File: src/rtl/pll_seq_pkg.sv
// Shared types and sizing helpers for the video PLL lock sequencer.
package pll_seq_pkg;

    typedef enum logic [1:0] {
        RESET_PLL = 2'd0,
        WAIT_LOCK = 2'd1,
        STABILIZE = 2'd2,
        RUN       = 2'd3
    } state_e;

    localparam int RETRY_W = 4;

    // Counter width sized for the largest period; never narrower than 1 bit.
    function automatic int CNT_W(input int a, input int b, input int c);
        int m;
        m = a;
        if (b > m) m = b;
        if (c > m) m = c;
        return (m < 2) ? 1 : $clog2(m);
    endfunction

endpackage

File: src/rtl/sync_2ff.sv
// Two-flop synchronizer for a single asynchronous level; resets to 0.
module sync_2ff (
    input  logic clk_i,
    input  logic rst_i,
    input  logic d_i,
    output logic q_o
);

    logic s1_q;
    logic s2_q;

    always_ff @(posedge clk_i or posedge rst_i) begin
        if (rst_i) begin
            s1_q <= 1'b0;
            s2_q <= 1'b0;
        end else begin
            s1_q <= d_i;
            s2_q <= s1_q;
        end
    end

    assign q_o = s2_q;

endmodule

File: src/rtl/pll_lock_sequencer.sv
// Supervises the video PLL: pulses its reset, qualifies LOCK, releases the video
// domain once lock is stable, and tracks timeout retries and a sticky fault.
module pll_lock_sequencer
    import pll_seq_pkg::*;
#(
    parameter int RST_CYCLES    = 16,
    parameter int LOCK_TIMEOUT  = 500000,
    parameter int STABLE_CYCLES = 1024,
    parameter int MAX_RETRIES   = 7
) (
    input  logic               clkin,
    input  logic               rst,
    input  logic               pll_locked,
    input  logic               force_relock,
    output logic               pll_rst,
    output logic               video_rst,
    output logic               ready,
    output logic               lock_lost,
    output logic [RETRY_W-1:0] retry_cnt,
    output logic               fault,
    output logic [1:0]         dbg_state
);

    localparam int CW = CNT_W(RST_CYCLES, LOCK_TIMEOUT, STABLE_CYCLES);

    state_e             state_q, state_d;
    logic [CW-1:0]      cnt_q, cnt_d;
    logic [RETRY_W-1:0] retry_q, retry_d, retry_inc;
    logic               fault_q, fault_d;
    logic               lock_lost_q, lock_lost_d;
    logic               pll_rst_q, video_rst_q, ready_q;
    logic               locked_s;

    sync_2ff u_lock_sync (
        .clk_i (clkin),
        .rst_i (rst),
        .d_i   (pll_locked),
        .q_o   (locked_s)
    );

    assign retry_inc = (retry_q == {RETRY_W{1'b1}}) ? retry_q : retry_q + 1'b1;

    // force_relock outranks every other exit, including lock loss in RUN.
    always_comb begin
        state_d     = state_q;
        retry_d     = retry_q;
        fault_d     = fault_q;
        lock_lost_d = 1'b0;
        case (state_q)
            RESET_PLL: begin
                if (cnt_q == CW'(RST_CYCLES - 1)) state_d = WAIT_LOCK;
            end
            WAIT_LOCK: begin
                if (force_relock) begin
                    state_d = RESET_PLL;
                end else if (locked_s) begin
                    state_d = STABILIZE;
                end else if (cnt_q == CW'(LOCK_TIMEOUT - 1)) begin
                    state_d = RESET_PLL;
                    retry_d = retry_inc;
                    fault_d = fault_q | (retry_inc >= RETRY_W'(MAX_RETRIES));
                end
            end
            STABILIZE: begin
                if (force_relock) begin
                    state_d = RESET_PLL;
                end else if (!locked_s) begin
                    state_d = WAIT_LOCK;
                end else if (cnt_q == CW'(STABLE_CYCLES - 1)) begin
                    state_d = RUN;
                    retry_d = '0;
                end
            end
            RUN: begin
                if (force_relock) begin
                    state_d = RESET_PLL;
                end else if (!locked_s) begin
                    state_d     = RESET_PLL;
                    lock_lost_d = 1'b1;
                end
            end
            default: state_d = RESET_PLL;
        endcase
    end

    // The counter restarts on every state change and idles in RUN.
    always_comb begin
        cnt_d = cnt_q + 1'b1;
        if (state_d != state_q) cnt_d = '0;
        else if (state_q == RUN) cnt_d = cnt_q;
    end

    always_ff @(posedge clkin or posedge rst) begin
        if (rst) begin
            state_q     <= RESET_PLL;
            cnt_q       <= '0;
            retry_q     <= '0;
            fault_q     <= 1'b0;
            lock_lost_q <= 1'b0;
            pll_rst_q   <= 1'b1;
            video_rst_q <= 1'b1;
            ready_q     <= 1'b0;
        end else begin
            state_q     <= state_d;
            cnt_q       <= cnt_d;
            retry_q     <= retry_d;
            fault_q     <= fault_d;
            lock_lost_q <= lock_lost_d;
            pll_rst_q   <= (state_d == RESET_PLL);
            video_rst_q <= (state_d != RUN);
            ready_q     <= (state_d == RUN);
        end
    end

    assign pll_rst   = pll_rst_q;
    assign video_rst = video_rst_q;
    assign ready     = ready_q;
    assign lock_lost = lock_lost_q;
    assign retry_cnt = retry_q;
    assign fault     = fault_q;
    assign dbg_state = state_q;

endmodule
File: config.mk
export PLATFORM = ihp-sg13g2
export DESIGN_NAME = pll_lock_sequencer
export DESIGN_NICKNAME = d
export VERILOG_FILES = /design/src/rtl/pll_seq_pkg.sv /design/src/rtl/sync_2ff.sv /design/src/rtl/pll_lock_sequencer.sv
export SDC_FILE = /design/constraint.sdc
export NUM_CORES = 1
export LEC_CHECK = 0
export BUFFER_PORTS_ARGS = -buffer_cell sg13g2_buf_4
export CORE_MARGIN = 20
export CORE_UTILIZATION = 52
export DETAILED_ROUTE_END_ITERATION = 8
export GPL_TIMING_DRIVEN = 0
export PLACE_DENSITY = 0.87
export SYNTH_ARGS = -nofsm -noshare
export SYNTH_HDL_FRONTEND = slang
export SYNTH_HIERARCHICAL = 1
export SYNTH_SLANG_ARGS = --single-unit
export TNS_END_PERCENT = 20
File: constraint.sdc
create_clock -name clkin -period 1.4 [get_ports clkin]
set_input_delay 0.14 -clock clkin [delete_from_list [all_inputs] [get_ports clkin]]
set_output_delay 0.14 -clock clkin [all_outputs]
set_load 0.005 [all_outputs]
== After elaboration in Yosys (flattened, before gate mapping) ==
Index checks and enable logic that the tools add are counted.

* Register bits: 32
* Bits of input ports: 4

* Add/subtract/negate cells: 2
* Order comparisons: 1
* Eq/ne operators: 17
* Mux-type cells: 23
* Bitwise gates (word level): 3
* Reduce and logical (&&, ||, !) cells: 5

{| class="wikitable"
|+ Operator list
! kind !! count
|-
| $mux 19 || 2
|-
| $mux 4 || 7
|-
| $add 19x1->19 const B || 1
|-
| $eq 19x10->1 const B || 1
|-
| $eq 19x19->1 const B || 1
|-
| $eq 19x4->1 const B || 1
|-
| $mux 2 || 9
|-
| $ne 2x2->1 const B || 7
|-
| $pmux 2 s4 || 1
|-
| $pmux 4 s2 || 1
|-
| $reduce_and 7->1 || 1
|-
| $eq 2x2->1 const B || 3
|-
| $add 4x1->4 const B || 1
|-
| $eq 4x4->1 const B || 1
|-
| $ge 4x3->1 const B || 1
|-
| $logic_not 2->1 || 2
|-
| $reduce_and 4->1 || 1
|-
| $mux 1 || 3
|-
| $eq 2x1->1 const B || 1
|-
| $ne 2x1->1 const B || 1
|-
| $ne 2x2->1 || 1
|-
| $not 1->1 || 2
|-
| $reduce_bool 2->1 || 1
|-
| $or 1x1->1 || 1
|}

== Longest topological paths before layout ==
Gate-level depths: netlist (run 1).

* Depth in word-level cells: 7
* Gate-level depth with buffers: 8
* Depth with buffers taken out: 6

== Modules after synthesis ==
The synthesis (run 1) kept the hierarchy.

{| class="wikitable"
|+ By module, submodules not included
! module !! instances !! cells an instance !! area each (um2)
|-
| pll_lock_sequencer || 1 || 159 || 2,790.5
|-
| sync_2ff || 1 || 3 || 105.2
|}

== Least setup slack after synthesis (run 1) ==
No wires, ideal clock.

* Path kind: reg2reg
* From: register cnt_q[5]
* To: register cnt_q[17]
* Arrival: 1.273 ns
* Required time: 1.270 ns
* Slack: -0.003 ns
* Stages on the path, launching flop included: 9
* Clock period less this slack: 1.403 ns
* Cells stage by stage: dfrbpq_1 -> nor4_1 -> and2_1 -> nand3_1 -> a221oi_1 -> mux2_2 -> buf_8 -> buf_8 -> nor3_1

* Word-level cells in the longest chain between the ends: 7
* Elaborated cells between the ends (all ways): 16
* Those cells by class: 1 x add/sub; 5 x eq/ne; 10 x mux

{| class="wikitable"
|+ Ends and longest elaborated chain
! what !! line !! text
|-
| start, declared || pll_lock_sequencer.sv:27 || <nowiki>logic [CW-1:0] cnt_q, cnt_d;</nowiki>
|-
| start signal, assigned || pll_lock_sequencer.sv:105 || <nowiki>cnt_q <= cnt_d;</nowiki>
|-
| $eq 19x10->1 or $eq 19x19->1 (tied branches) || pll_lock_sequencer.sv:69, pll_lock_sequencer.sv:58 ||
|-
| $mux 2, on equally long branches || pll_lock_sequencer.sv:69, pll_lock_sequencer.sv:58 ||
|-
| $mux 2, on equally long branches || pll_lock_sequencer.sv:67, pll_lock_sequencer.sv:56 ||
|-
| $mux 2, on equally long branches || pll_lock_sequencer.sv:65, pll_lock_sequencer.sv:54 ||
|-
| $pmux 2 s4 || pll_lock_sequencer.sv:49 || <nowiki>case (state_q)</nowiki>
|-
| $ne 2x2->1 || pll_lock_sequencer.sv:89 || <nowiki>if (state_d != state_q) cnt_d = '0;</nowiki>
|-
| $ne 2x2->1 (no source line) or $mux 19 (tied branches) || n/a ||
|}

Parallel ways exist; a longest one is shown, timed or not. The select of a mux whose other input is x is not followed.
A chain may end at the register's enable or synchronous reset.

== Worst setup path after layout (run 1) ==
* From: register cnt_q[15]
* To: register cnt_q[15]

Same word-level chain as after synthesis.

==> results of run 1 <==
## area by class of cell
class	instances	area, sq um	share of cell area
flip-flops and latches	32	1590	0.386
multi-input cells	116	1400	0.339
repair buffers	94	889	0.215
clock buffers	9	131	0.0317
inverters	11	61.7	0.0150
plain buffers	2	52.6	0.0128
## path summary, 6_finish.rpt
path	start	end	slack, ns	cells past startpoint
setup / recovery	cnt_q[15]	cnt_q[15]	-0.30	19
hold / removal	force_relock	lock_lost	0.10	2
setup reg to reg	cnt_q[15]	cnt_q[15]	-0.30	19
hold reg to reg	u_lock_sync/s1_q	u_lock_sync/q_o	0.19	0
max in group asynchronous	rst	retry_cnt[0]	0.63	4
min in group asynchronous	rst	u_lock_sync/q_o	0.13	2
## Yosys cell counts
library cell,n
nor4_1,7
a21oi_1,6
mux2_2,2
nor3_1,22
o21ai_1,5
a22oi_1,2
nor4_2,1
nand3b_1,1
buf_8,2
nand4_1,6
nor2_1,7
buf_1,1
xor2_1,13
nand2_1,13
a221oi_1,1
nor2b_1,2
nand2b_1,1
and2_1,3
inv_1,10
xnor2_1,5
and3_2,1
nor3_2,1
a21o_1,1
nand3_1,12
or4_1,1
inv_2,1
dfrbpq_1,32
or2_1,1
and3_1,2
## critical path: cells and delay by family, from the launching register on
kind | cells | cell delay, ns
AND/OR/NAND/NOR | 1 | 0.10
XOR/XNOR | 1 | 0.08
flip-flops | 1 | 0.21
buffers and inverters | 17 | 1.18
## placed cells by master, fill, tap and decap left out, types with 2 or more instances in the layout
cell,instances
inv_1,10
nor4_1,2
mux2_2,2
dfrbpq_2,13
nor2_1,5
nor2_2,2
and2_1,3
buf_4,23
buf_16,2
nand3_1,12
nor3_2,18
nor2b_1,2
a22oi_1,2
buf_8,3
nand2_1,12
and3_1,2
buf_2,5
xnor2_1,5
nand4_1,6
xor2_1,13
a21oi_1,6
buf_1,71
nor4_2,6
o21ai_1,5
dfrbpq_1,19
nor3_1,5
## what timing repair did
action | 4_1_cts | 5_1_grt
gates resized for setup | 43 | 8
cloned | 0 | 0
pin swaps | 30 | 16
hold buffers | 0 | 1
setup endpoints to repair | 26 | 28
setup buffers | 57 | 35
hold endpoints to repair | 0 | 1
## metrics by stage
step	cells	setup slack, ns	hold slack, ns	TNS [ns]
finish	264	-0.303	0.101	-5.61
global route	264	-0.426	0.0820	-7.65
CTS	238	-0.0739	0.00289	-0.999
detailed placement	184	-0.562	0.189	-7.52
global placement	176	-0.142	0.187	-1.93
floorplan	162	0.00960	0.172	0
## metal layers
metal	track usage	up-vias
Metal1	-	805
Metal2	0.216	852
Metal3	0.109	169
Metal4	0.0101	2
Metal5	0	-
## cells by family (layout without fill, tap and decap cells)
family | after synthesis | after routing | synth area share
AND/OR/NAND/NOR | 81 | 81 | 0.263
flip-flops | 32 | 32 | 0.541
XOR/XNOR | 18 | 18 | 0.0902
AO/OA/AOI/OAI | 15 | 15 | 0.0514
buffers and inverters | 14 | 116 | 0.0401
multiplexers | 2 | 2 | 0.0138
## power groups by stage
stage / logic, mW / registers [mW] / clock network [mW]
4_1_cts: 0.642 / 1.51 / 0.445
6_report: 0.743 / 1.52 / 0.452
3_3_place_gp: 0.361 / 1.49 / 0
5_1_grt: 0.781 / 1.52 / 0.501
3_5_place_dp: 0.398 / 1.51 / 0
2_1_floorplan: 0.297 / 1.48 / 0
==> impl.org, run 1 <==
** Outcome
- The run finished, with violations left.
- Violated checks :: setup timing

** Synth
- Yosys top cell area share :: 0.541
- The share of the Yosys chip area taken by registers is 0.541.
- The netlist uses 29 different library cells.
- The number of nets handed over by synthesis was 166.
- Mapped Avg Cell Area :: 17.9 sq um
- For this run, the number of Yosys warnings is 4.
- Dominant cell type by area after synthesis :: dfrbpq_1
- In the synthesized netlist, the number of instances is 162.
- Ranked by total cell area, the synthesized netlist is headed by dfrbpq_1 54%, nor3_1 6.9%, xor2_1 6.5%.
- Register bit count reported by yosys :: 32
- Netlist area before placement :: 2900 sq um

** Global routing
- Initial antenna violation count :: 0
- The total overflow left after global routing is 0.
- Pin count of the biggest net entering global routing :: 9
- Total GRT Usage :: 0.0800
- The first global-routing pass estimated 11000 um of wire.
- The via count of the first global-routing pass came to 1634.

** Clock tree
- Clock-pin slew was measured on the worst setup and hold paths at 0.04 ns.
- TritonCTS built the clock tree.
- CTS built an H-tree with a depth of 3.
- Num Clock Sinks :: 32
- The tree is rooted in a buf_4.
- In this run the deepest clock path goes through 2 buffers.
- Clk Latency, worst-skew pair :: 0.22 ns
- In this run, CTS created clock tree buffers numbering 9.

** Drt
- Detailed routing inserted a total of 1828 vias.
- Remaining antenna violation count :: 0
- Number of optimization iterations in the first detailed-route pass :: 5
- Highest routed layer :: Metal5
- Dividing the detail-routed wire length by the instance count gives 29.4 um.
- Detailed-routed wire length on Metal3 :: 2900 um
- After detailed routing, the number of remaining DRC violations is 0.
- Total wire length :: 7750 um
- After detailed routing, the Metal4 layer carries 1110 um of wire.
- In this run, the number of DRC markers left after iteration 0 of detailed routing was 144.
- Dividing the detail-routed via count by the number of cells gives 6.92.
- For this block, wires on Metal2 add up to 3740 um.

** Power and ir drop
- Switching part of the total power :: 0.247
- Leakage power :: 114 nW
- For this design the total switching power over the nets is 671 uW.
- Internal portion of total power :: 2.05 mW
- VDD sags by at most 4.73 mV.
- Power share of the sequential group :: 0.560
- After layout, the design draws a total of 2.72 mW.
- The share of total power dissipated in the clock network is 0.166.
- PD cells :: 658 nW/um^2
- Combinational group share of total power :: 0.274

** Place
- In this run the tool buffered the top-level ports with 14 buffer cells.
- Final RePlAce weighted congestion :: 0.453
- Total cell area at the placement stage :: 3160 sq um
- After legalization and detailed placement, the total HPWL measured 3750 um.

** Die
- Core Rows :: 19
- Starting density of the core :: 0.542
- Die area :: 13100 sq um
- From bottom edge to top edge, the die measures 115 um.
- For this design the top-level I/O count stands at 15.
- From left edge to right edge, the die measures 115 um.
- The core region is 5340 sq um.
- For this floorplan the total number of well-tap instances is 0.

** Timing
- Derived from the worst setup path, the maximum achievable clock frequency is 587 MHz.
- The number of max-fanout violations in the final report was 0.
- Final critical-path setup slack :: -0.303 ns
- The routed design could run at a clock period as short as 1.70 ns.
- Setup violations remaining at the end of the flow were counted as 27.
- Worst slew margin relative to its limit :: 0.891
- The number of endpoints with negative hold slack in the final report was 0.
- The number of max-slew violations in the final report is 0.
- Final setup skew :: 0.0101 ns
- RSZ-0062 raised after global routing :: yes
- Worst Max-Slew Pin Slew :: 0.274 ns
- Period Utilization, post-route :: 1.22

** Final layout
- # nets final :: 270
- Util after Layout :: 0.772
- Area growth, synth to finish :: 42.5%
- cnt_q holds more flip-flops than any other register.
- Diodes inserted :: 0
- The filler cells instantiated in the layout total 180.
- Layout cell share with drive strength beyond 1 :: 0.292
- Cell area after layout :: 4130 sq um
- The register with the most flip-flops in the layout has 19 of them.

** Worst setup path
- STA classifies the critical path endpoint as a register.
- Among the stages of the critical path, the cell type that occurs most often is buf_1.
- Cell with the biggest individual delay on the critical path :: dfrbpq_2
- At the worst endpoint, the required time is 1.48 ns.
- CP startpoint kind :: register
- Along the worst path, the maximum fanout reaches 4.
- CP Class :: register to register
- On the worst path, the slowest cell contributes a delay of 0.21 ns.
- The critical path goes through buf_1 > buf_1 > buf_1 > buf_1 > buf_1 > buf_1 > buf_1 > buf_1 > buf_1 > buf_1 > buf_1 > buf_1 > buf_1 > buf_1 > buf_1 > buf_1 > buf_1 > xor2_1 > nor3_2.
- Critical path data arrival time :: 1.79 ns

** Flow run
- Max-cap violations in this run came to 0.

** Hold path
- The tightest min-delay check is of the input pin to register type.
Power figures use the tool's default switching activity.
==> run 2: changes to the inputs <==
Settings changed: CORE_UTILIZATION 52 to 50, PLACE_DENSITY 0.87 to 0.85.
==> impl.org, run 2 (synthesis gave the netlist of run 1 again) <==
** Clock tree
- TritonCTS built the clock tree.
- The insertion delay to the later sink of the worst-skew pair was 0.22 ns (about the same).
- Clock tree root buffer cell :: buf_4
- Num Clock Sinks :: 32 (unchanged)
- The maximum count of clock buffers along a single path is 2 (unchanged).
- The clock input transition at the sequential cells of the worst setup and hold paths is 0.04 ns (about the same).
- The number of buffers created by CTS is 9 (unchanged).
- The number of H-tree branching levels came to 3 (unchanged).

** Outcome
- The checks that failed: setup timing.
- The run finished, with violations left.

** Timing
- The worst setup skew after layout is 0.00490 ns (-0.00522 ns).
- Final hold violations :: 0 (unchanged)
- The transition at the pin with the smallest max-transition slack came to 0.251 ns (-0.0224 ns).
- The number of setup violations in the final report is 24 (-11%).
- The least setup slack across all paths after layout was -0.204 ns (+0.0994 ns).
- The time the worst path needs with I/O delays and setup came to 1.60 ns (-0.0994 ns).
- The number of max-slew violations in the final report came to 0 (unchanged).
- Number of max-fanout violations in the final report :: 0 (unchanged)
- The share of the cycle needed by the critical path after routing came to 1.15 (-0.0710).
- Setup repair after global routing could not meet its margin everywhere.
- FMAX :: 624 MHz (+6.2%)
- Worst slew margin relative to its limit :: 0.900 (+0.00894)

** Worst setup path
- The critical path goes through nand3_1 > buf_1 > nor4_2 > nand3_1 > a221oi_1 > mux2_2 > buf_1 > nor4_1.
- The slowest stage of the critical path is the mux2_2 cell.
- The critical path is of the register to register type.
- CP startpoint kind :: register
- The worst setup path is captured at a register.
- Required time of the critical path :: 1.45 ns (-0.03 ns)
- Critical path data arrival time :: 1.65 ns (-0.14 ns)
- The largest incremental delay on the critical path came to 0.25 ns (+0.04 ns).
- Crit-path max FO :: 2 (-2)

** Die
- Placeable Area :: 5450 sq um (+1.9%)
- The width of the die was 116 um (+1.3%).
- Starting density of the core :: 0.532 (-0.0103)
- Number of tapcells :: 0 (unchanged)
- The count of pins on the block boundary is 15 (unchanged).
- Core Rows :: 19 (unchanged)
- The die boundary height is 116 um (+1.3%).
- The die area was 13500 sq um (+2.6%).

** Drt
- First-iteration detailed-routing DRC count :: 133 (-7.6%)
- Remaining antenna violation count :: 0 (unchanged)
- The mean routed wirelength per cell was 28.2 um (-3.9%).
- The routed wire length was 6800 um (-12%).
- Via density per instance :: 6.82 (-1.5%)
- The number of detailed-route iterations in the first pass is 4 (-1).
- Via count of the routed design :: 1643 (-10%)
- The post-route DRC violation count came to 0 (unchanged).

** Power and ir drop
- The switching part of the total power is 0.240 (-0.00667).
- The part of the power in registers is 0.562 (+0.002).
- Internal portion of total power :: 2.04 mW (-0.18%)
- Clock power share :: 0.167 (about the same)
- The total power per unit cell area was 681 nW/um^2 (+3.4%).
- Combinational group share of total power :: 0.272 (-0.002)
- Peak supply drop :: 6.25 mV (+32%)
- The leakage power summed over all cells came to 128 nW (+12%).
- Switching Power :: 646 uW (-3.7%)

** Global routing
- Total GRT Usage :: 0.0729 (-0.00708)
- Residual overflow from global routing :: 0 (unchanged)
- The layer flagged by global routing as most heavily used is Metal2.
- Pin count of the biggest net entering global routing :: 9 (unchanged)
- The initial antenna violation count was 0 (unchanged).
- The via count of the first global-routing pass is 1589 (-2.8%).
- Metal3 GRT Util :: 0.0924 (-0.0165)
- The global routing Metal4 resource utilization was 0.0126 (+0.00249).
- The Metal2 routing resource usage after global routing was 0.203 (-0.0128).
- First-pass GRT wire length :: 10800 um (-2.2%)

** Final layout
- The fill cell total of the finished layout was 209 (+16%).
- From synthesis to final layout, the design area changed by 36.3%.
- Flip-flop count of the largest register after layout :: 19 (unchanged)
- The number of standard cells in the final layout excluding fillers is 241 (-8.7%).
- Cell area after layout :: 3950 sq um (-4.4%)
- Layout cell share with drive strength beyond 1 :: 0.299 (+0.00709)
- In the layout the commonest cells are 47 x buf_1, 24 x buf_4, 20 x dfrbpq_1, 16 x nor3_2, 13 x xor2_1.
- Diodes inserted :: 0 (unchanged)
- The final cell utilization of the core came to 0.725 (-0.0476).
- The total number of nets in the final design was 247 (-8.5%).
- Top reg by flops :: cnt_q
- The library cell used most frequently in the layout, excluding fill and tap cells, is buf_1.

** Place
- The number of placed instances, taps included was 185 (+0.54%).
- The weighted congestion reported at the end of routability-driven placement was 0.512 (+13%).
- The post-detailed-placement cell area was 3160 sq um (+0.23%).
- The total of buffers placed on input and output ports came to 14 (unchanged).
- Half-perimeter wire length after detailed placement :: 3600 um (-4.0%)
- Setup slack at placement :: -0.555 ns (+0.00679 ns)

** Flow run
- The number of maximum-capacitance violations is 0 (unchanged).

** Hold path
- Type of the most critical hold path :: input pin to register
[run 2: changes by cell type in the layout (fill, tap and decap cells not counted), moves of 2 or more]
cell	before	now
nor2_2	2	0
nor2_1	5	7
nor3_1	5	7
buf_1	71	47
nor3_2	18	16
[run 2: cell type report]
type                       instances  area (sq um)  area share
inverter                          11          61.7      0.0156
clock buffer                       9           131      0.0331
multi-input combinational        116          1370       0.347
timing repair buffer              71           744       0.189
sequential                        32          1590       0.403
buffer                             2          52.6      0.0133
[run 2: power by group through the flow]
stage | logic [mW] | clock network (mW) | registers, mW
finish | 0.730 | 0.449 | 1.51
floorplan | 0.297 | 0 | 1.48
CTS | 0.611 | 0.446 | 1.50
global route | 0.769 | 0.482 | 1.52
detailed placement | 0.402 | 0 | 1.50
global placement | 0.360 | 0 | 1.49
[run 2: worst paths after layout]
| path | start | to | slack (ns) | cells after the start |
|---|---|---|---|---|
| min in group asynchronous | rst | u_lock_sync/s1_q | 0.13 | 2 |
| min reg2reg | u_lock_sync/s1_q | u_lock_sync/q_o | 0.20 | 0 |
| max in group asynchronous | rst | dbg_state[1] | 0.54 | 5 |
| max | cnt_q[17] | cnt_q[0] | -0.20 | 8 |
| min | force_relock | lock_lost | 0.08 | 2 |
| max reg2reg | cnt_q[17] | cnt_q[0] | -0.20 | 8 |
[run 2: timing repair]
| item | in CTS | in global routing |
|---|---|---|
| resized for setup | 39 | 8 |
| endpoints found under the setup margin | 25 | 27 |
| pin swaps | 24 | 15 |
| setup buffers | 56 | 3 |
| hold buffers | 0 | 1 |
| endpoints found under the hold margin | 0 | 1 |
[run 2: critical path: cells and delay by family, from the launching register on]
family / cells / cell delay [ns]
flops: 1 / 0.19
compound gates: 1 / 0.23
simple gates: 4 / 0.57
buf+inv: 2 / 0.19
mux: 1 / 0.25
[run 2: through the flow]
stage / setup TNS, ns / hold WS (ns) / power [mW]
2_1_floorplan: 0 / 0.172 / 1.78
3_3_place_gp: -1.88 / 0.187 / 1.85
3_5_place_dp: -7.68 / 0.186 / 1.90
4_1_cts: -1.15 / 0.00396 / 2.55
5_1_grt: -5.02 / 0.0605 / 2.77
6_report: -3.27 / 0.0781 / 2.69
[run 2: routing by layer]
metal | wire length, um | share of wire
Metal5 | 0 | 0
Metal3 | 2410 | 0.35
Metal4 | 701 | 0.10
Metal2 | 3690 | 0.54
